===== src/rtl/mu_fetch_unit.sv =====
// Instruction fetch stage: PC register, ROM address, IR capture, valid/ready hand-off; range check under MU_FETCH_RANGE_CHECK_EN.
// Latency: ir_valid rises ROM_LAT cycles after entering FETCH; one instruction per ROM_LAT+1 cycles with ir_ready high.
// Backpressure: with ir_ready low, ir/pc/rom_addr hold; a redirect always wins and drops the held or in-flight word.
module mu_fetch_unit #(
    parameter int                    DATA_WIDTH = 32,
    parameter logic [DATA_WIDTH-1:0] TEXT_BASE  = 32'h0040_0000,
    parameter int                    ROM_DEPTH  = 64,
    parameter int                    ROM_LAT    = 1
) (
    input  logic                  clk,
    input  logic                  rst,
    output logic [DATA_WIDTH-1:0] rom_addr,
    input  logic [DATA_WIDTH-1:0] rom_q,
    input  logic                  redirect_valid,
    input  logic [DATA_WIDTH-1:0] redirect_pc,
    output logic [DATA_WIDTH-1:0] ir,
    output logic [DATA_WIDTH-1:0] ir_pc,
    output logic [DATA_WIDTH-1:0] pc_plus4,
    output logic                  ir_valid,
    input  logic                  ir_ready,
    output logic                  fetch_err
);

    localparam logic [1:0]            CNT_LAST = 2'(ROM_LAT - 1);
    localparam logic [DATA_WIDTH-1:0] FOUR     = DATA_WIDTH'(4);

`ifdef MU_FETCH_RANGE_CHECK_EN
    typedef enum logic [1:0] {S_FETCH, S_VALID, S_ERR} state_t;
`else
    typedef enum logic {S_FETCH, S_VALID} state_t;
`endif

    state_t                state;
    logic [1:0]            cnt;
    logic [DATA_WIDTH-1:0] pc;

    assign rom_addr = pc;
    assign ir_pc    = pc;
    assign pc_plus4 = pc + FOUR;

`ifdef MU_FETCH_RANGE_CHECK_EN
    // Upper bound kept one bit wider so a ROM ending at 2^32 cannot wrap.
    localparam logic [DATA_WIDTH:0] PC_LIMIT = {1'b0, TEXT_BASE} + (DATA_WIDTH+1)'(4 * ROM_DEPTH);
    logic bad_pc;
    assign bad_pc = (pc[1:0] != 2'b00) || (pc < TEXT_BASE) || ({1'b0, pc} >= PC_LIMIT);
`else
    assign fetch_err = 1'b0;
`endif

    always_ff @(posedge clk) begin
        if (rst) begin
            pc       <= TEXT_BASE;
            ir       <= '0;
            ir_valid <= 1'b0;
            cnt      <= 2'd0;
            state    <= S_FETCH;
`ifdef MU_FETCH_RANGE_CHECK_EN
            fetch_err <= 1'b0;
`endif
        end else if (redirect_valid) begin
            // A coinciding handshake is consumed here: the held word is dropped, not re-presented.
            pc       <= redirect_pc;
            cnt      <= 2'd0;
            ir_valid <= 1'b0;
            state    <= S_FETCH;
`ifdef MU_FETCH_RANGE_CHECK_EN
            fetch_err <= 1'b0;
`endif
        end else begin
            case (state)
                S_FETCH: begin
`ifdef MU_FETCH_RANGE_CHECK_EN
                    if (bad_pc) begin
                        state     <= S_ERR;
                        fetch_err <= 1'b1;
                        cnt       <= 2'd0;
                    end else
`endif
                    if (cnt == CNT_LAST) begin
                        ir       <= rom_q;
                        cnt      <= 2'd0;
                        ir_valid <= 1'b1;
                        state    <= S_VALID;
                    end else begin
                        cnt <= cnt + 2'd1;
                    end
                end
                S_VALID: begin
                    if (ir_ready) begin
                        pc       <= pc_plus4;
                        ir_valid <= 1'b0;
                        state    <= S_FETCH;
                    end
                end
                default: ;
            endcase
        end
    end

endmodule

===== config.mk =====
export PLATFORM = asap7
export DESIGN_NAME = mu_fetch_unit
export DESIGN_NICKNAME = d
export VERILOG_FILES = /design/src/rtl/mu_fetch_unit.sv
export SDC_FILE = /design/constraint.sdc
export NUM_CORES = 1
export LEC_CHECK = 0
export BUFFER_PORTS_ARGS = -buffer_cell BUFx2_ASAP7_75t_R
export CAP_MARGIN = 5
export CORE_UTILIZATION = 32
export CORNER = TC
export CTS_BUF_LIST = BUFx4_ASAP7_75t_R
export CTS_CLUSTER_SIZE = 12
export DETAILED_ROUTE_END_ITERATION = 10
export SKIP_CTS_REPAIR_TIMING = 1
export SLEW_MARGIN = 40
export SYNTH_ARGS = -nofsm -noshare
export SYNTH_HDL_FRONTEND = slang
export SYNTH_SLANG_ARGS = --single-unit

===== constraint.sdc =====
# times in ps, capacitances in fF
create_clock -name clk -period 910 [get_ports clk]
set_input_delay 273 -clock clk [delete_from_list [all_inputs] [get_ports clk]]
set_output_delay 273 -clock clk [all_outputs]
set_load 5 [all_outputs]

==> out/metrics.csv, run 1 <==
metric,value,unit
Residual DRC,0,
worst setup margin,145,ps
clock sink total,68,
Netlist Area Pre-Place,58.2,sq um
DIE HEIGHT,15.5,microns
Die Span X,15.5,microns
Synth area leader,DFFHQNx1,
Clock Latency Late Sink,62,ps
setup TNS,0,ps
DR vias/cell,6.78,
Tcrit/Tclk final,84.1,%
htree depth,3,
most frequent cells in the layout,"196 x BUFx2, 71 x INVx1, 68 x DFFHQNx1",
sequential element share of the synthesized area,34.0,%
number of vias in the routed layout,5060,
crit end category,output port,
die area,240,sq um
MaxCap Viol Count,0,
Yosys cell types,27,
Area contributors post-synth,"DFFHQNx1 34%, OA211x2 9.6%, AO21x1 9.0%, BUFx2 8.8%, XNOR2x2 6.3%",
Slew headroom,48.9,%
num ports,198,
"Core Util, Final",41.2,%
CTS Buffer Depth,2,
Leak,0.0647,uW
mean post-synth cell area,0.117,sq um
TritonCTS Buffers,9,
CP arrival,492,ps
vias in the first global route,4925,
fillers,948,
"commonest non-fill, non-tap cell in the layout",BUFx2,
Pre-antenna DRT Iters,4,
Initial Util,32.7,%
Setup Skew,3.82,ps
largest net degree at the start of global routing,65,
worst vdd ir,0.634,mV
CTS tree,built,
hold slack,74.3,ps
final hold viol count,0,
Startpoint Class,register,
Root Buffer,BUFx4,
Final nets,711,
Area Growth Syn to Fin,25.9,%
Sequential Area,19.8,sq um
Synth Warn #,1,
grt ovf,0,
routed wire length,1.64,mm
Worst Tran Pin Value,164,ps
row count,49,
Routed Antenna Nets,0,
initial drt markers,82,
core footprint,178,sq um
Synth async-reset ratio,0,%
multi-input logic area,29.8,sq um
Worst-path clk slew,23,ps
drt wl/cell,2.19,microns
Syn Inst Count,497,
CP max FO,18,
first-pass GRT wire length,2.54,mm
Final Wtd Congestion,0.550,
Setup CP Type,reg -> out,
total inserted antenna cells,0,
status,"finished, final reports clean",
crit path time final,765,ps
unrepaired setup endpoints after global routing,false,
share of cells above drive strength 1,52.3,%
All-Layer GR Usage,8.20,%
# port buffers,196,
count of final setup violators,0,
post-route insts no fill,746,
Yosys top cell area share,34.0,%
Yosys reg bits,68,
Placement Setup Slack,218,ps
fmax,1310,MHz
final-report max-slew violation count,0,
Main synth FF type,DFFHQNx1,
placed cell count,730,
PD cells,3160,nW/um^2
"Req. time, crit path",637,ps
DP HPWL,1.25,mm
post-synth net total,565,
HP Class,reg -> reg,
state kept, by name, summed over array words and instances, names as in the netlist:
register and count:
cnt 2, ir 32, ir_pc 32, ir_valid 1, state 1
Yosys cell counts (11+ instances only):
| master | number |
|---|---|
| AND3x1 | 15 |
| OA21x2 | 16 |
| AO21x1 | 60 |
| OA211x2 | 48 |
| NOR2x1 | 11 |
| AND2x2 | 11 |
| OR4x1 | 18 |
| INVx1 | 73 |
| BUFx2 | 70 |
| XNOR2x2 | 23 |
| OR2x2 | 13 |
| OR3x1 | 20 |
| DFFHQNx1 | 68 |
path summary, 6_finish.rpt:
| kind | start | endpoint | slack [ps] | cells past startpoint |
|---|---|---|---|---|
| setup / recovery | ir_pc[2]$_SDFFE_PP0P_ | pc_plus4[28] | 145 | 6 |
| setup reg to reg | ir_pc[2]$_SDFFE_PP0P_ | ir_pc[27]$_SDFFE_PP0P_ | 479 | 5 |
| hold / removal | cnt[1]$_SDFFE_PP0N_ | cnt[1]$_SDFFE_PP0N_ | 74 | 2 |
| hold reg to reg | cnt[1]$_SDFFE_PP0N_ | cnt[1]$_SDFFE_PP0N_ | 74 | 2 |
layer usage:
layer | vias up | wire [microns] | track usage [%]
M1 | 1949 | - | -
M2 | 2671 | 659 | 18.7
M3 | 353 | 708 | 14.9
M4 | 87 | 194 | 3.86
M5 | 0 | 73 | 2.90
M6 | 0 | 0 | 0
M7 | - | 0 | 0
worst max-delay path: stages (launching register included):
cell	delay, ps
DFFHQNx1	79
OR5x1	86
OR4x1	106
OR5x1	83
OAI21x1	18
AND2x2	22
BUFx2	26
kinds of logic after synthesis:
logic type      after synthesis  synth area share (%)
xor+xnor                     24                  6.61
buf+inv                     146                  14.7
compound gates              143                  25.9
other cells                   1                0.0751
flops                        68                  34.0
simple gates                115                  18.6
through the flow:
stage	area (sq um)	power (uW)
2_1_floorplan	58.2	159
3_3_place_gp	70.1	177
3_5_place_dp	71.9	180
4_1_cts	73.3	234
5_1_grt	73.3	240
6_report	73.3	232
where the power goes:
group / switching, uW / internal [uW]
sequential: 4.85 / 95.0
clock: 31.2 / 24.6
combinational: 43.7 / 32.3
total: 79.7 / 152
area by class of cell:
type	count	share of cell area (%)
clock inverters	4	0.318
multi-input cells	282	40.7
repair buffers	208	22.0
flip-flops and latches	68	27.0
tie cells	1	0.0597
inverters	73	4.39
well taps	98	3.90
clock buffers	12	1.67
(Power assumes the default switching activity.)
==> run 2: changes to the inputs <==
==> constraint.sdc (replaced) <==
# times in ps, capacitances in fF
create_clock -name clk -period 710 [get_ports clk]
set_input_delay 213 -clock clk [delete_from_list [all_inputs] [get_ports clk]]
set_output_delay 213 -clock clk [all_outputs]
set_load 5 [all_outputs]
==> out/metrics.csv, run 2 (synthesis results as in run 1) <==
metric,value,unit,change
status,"finished, final reports clean",,
Crit path buffers/inverters,2,,+1
Final Wtd Congestion,0.549,,-0.18%
DP HPWL,1.23,mm,-1.0%
Routed Antenna Nets,0,,unchanged
count of final setup violators,0,,unchanged
CTS tree,built,,
DIE HEIGHT,15.5,microns,unchanged
TritonCTS Buffers,9,,unchanged
Sequential Area,19.8,sq um,unchanged
CP arrival,457,ps,-36 ps
Top Layer Used,M5,,
worst-path cell chain,OR5x1 -> OR4x1 -> BUFx3 -> OR5x1 -> OAI21x1 -> AND2x2 -> BUFx2,,
"commonest non-fill, non-tap cell in the layout",BUFx2,,
row count,49,,unchanged
Worst-path clk slew,22,ps,about the same
Initial Util,32.7,%,unchanged
num ports,198,,unchanged
first-pass GRT wire length,2.53,mm,-0.36%
vias in the first global route,4867,,-1.2%
critical path's top delay family,simple AND/OR/NAND/NOR gates,,
placed cell count,730,,unchanged
final-report max-slew violation count,0,,unchanged
Residual DRC,0,,unchanged
number of vias in the routed layout,5021,,-0.77%
Clock Latency Late Sink,62,ps,about the same
share of cells above drive strength 1,52.0,%,-0.30 points
Die Span X,15.5,microns,unchanged
unrepaired setup endpoints after global routing,false,,
"Largest stage delay, worst path",86,ps,-20 ps
CTS Buffer Depth,2,,unchanged
core footprint,178,sq um,unchanged
fmax,1490,MHz,
clock sink total,68,,unchanged
WL M4,191,microns,-1.5%
most frequent cells in the layout,"196 x BUFx2, 71 x INVx1, 68 x DFFHQNx1",,
CP max FO,18,,unchanged
htree depth,3,,unchanged
drt wl/cell,2.20,microns,+0.42%
Tcrit/Tclk final,94.3,%,
Startpoint Class,register,,
M2 WL,673,microns,+2.1%
total inserted antenna cells,0,,unchanged
"Core Util, Final",40.9,%,-0.33 points
cell seen most often among critical-path stages,OR5x1,,
MaxCap Viol Count,0,,unchanged
M3 routed WL,700,microns,-1.1%
fillers,935,,-1.4%
Worst Tran Pin Value,167,ps,+3.05 ps
hold slack,77.1,ps,+2.75 ps
HP Class,reg -> reg,,
multi-input logic area,29.8,sq um,unchanged
Setup CP Type,reg -> out,,
Leak,0.0639,uW,-1.1%
Pre-antenna DRT Iters,4,,unchanged
All-Layer GR Usage,8.13,%,-0.072 points
Slowest cell on crit path,OR5x1,,
grt ovf,0,,unchanged
Setup Skew,4.17,ps,+0.348 ps
worst vdd ir,0.912,mV,+44%
final hold viol count,0,,unchanged
crit path time final,670,ps,
Power Total,290,uW,+25%
Root Buffer,BUFx4,,
PD cells,3990,nW/um^2,+26%
Final nets,711,,unchanged
setup TNS,0,ps,unchanged
# port buffers,196,,unchanged
crit end category,output port,,
"Req. time, crit path",497,ps,-140 ps
Area Growth Syn to Fin,24.9,%,
Slew headroom,47.9,%,-0.95 points
die area,240,sq um,unchanged
largest net degree at the start of global routing,69,,+6.2%
routed wire length,1.63,mm,-0.12%
post-route insts no fill,742,,-0.54%
DR vias/cell,6.77,,-0.24%
initial drt markers,90,,+9.8%
[run 2: changes by cell type in the layout (fill, tap and decap cells not counted)]
cell    previous run  this run
BUFx12             2         0
BUFx3              1         3
BUFx4             12        11
BUFx4f             2         3
BUFx6f             7         6
INVx2              6         2
INVx3              0         1
[run 2: cell type report]
type	count	area share, %
repair buffers	208	21.7
inverters	73	4.45
tie cells	1	0.0601
flip-flops and latches	68	27.3
multi-input cells	282	41.0
clock buffers	11	1.54
well taps	98	3.93
clock inverters	1	0.0802
[run 2: routing by layer]
layer,vias up,global-route usage [%]
M1,1945,-
M2,2629,18.9
M3,359,14.7
M4,88,3.65
M5,0,2.68
M6,0,0
M7,-,0
[run 2: path summary, 6_finish.rpt]
path	start	endpoint	slack, ps	cells past startpoint
min reg2reg	cnt[1]$_SDFFE_PP0N_	cnt[1]$_SDFFE_PP0N_	77	2
min	cnt[1]$_SDFFE_PP0N_	cnt[1]$_SDFFE_PP0N_	77	2
max	ir_pc[2]$_SDFFE_PP0P_	pc_plus4[28]	40	7
max reg2reg	ir_pc[2]$_SDFFE_PP0P_	ir_pc[27]$_SDFFE_PP0P_	314	6
[run 2: worst register-to-register path: stages (launching register included)]
cell,delay [ps]
DFFHQNx1,79
OR5x1,86
OR4x1,51
BUFx3,35
OR5x1,77
AND4x1,29
OR4x1,35
[run 2: stage by stage]
stage               cell area [sq um]  worst slack, ps
detailed placement               71.6              110
CTS                              72.7             39.0
floorplan                        58.2              158
global route                     72.7             22.9
global placement                 70.3              115
finish                           72.7             40.5
[run 2: power by group]
part | switching (uW) | leakage, uW | total (uW) | internal [uW]
Sequential | 6.14 | 0.0154 | 128 | 122
Combinational | 56.0 | 0.0472 | 96.8 | 40.7
Clock | 36.9 | 0.00136 | 65.0 | 28.1
Total | 99.1 | 0.0639 | 290 | 191
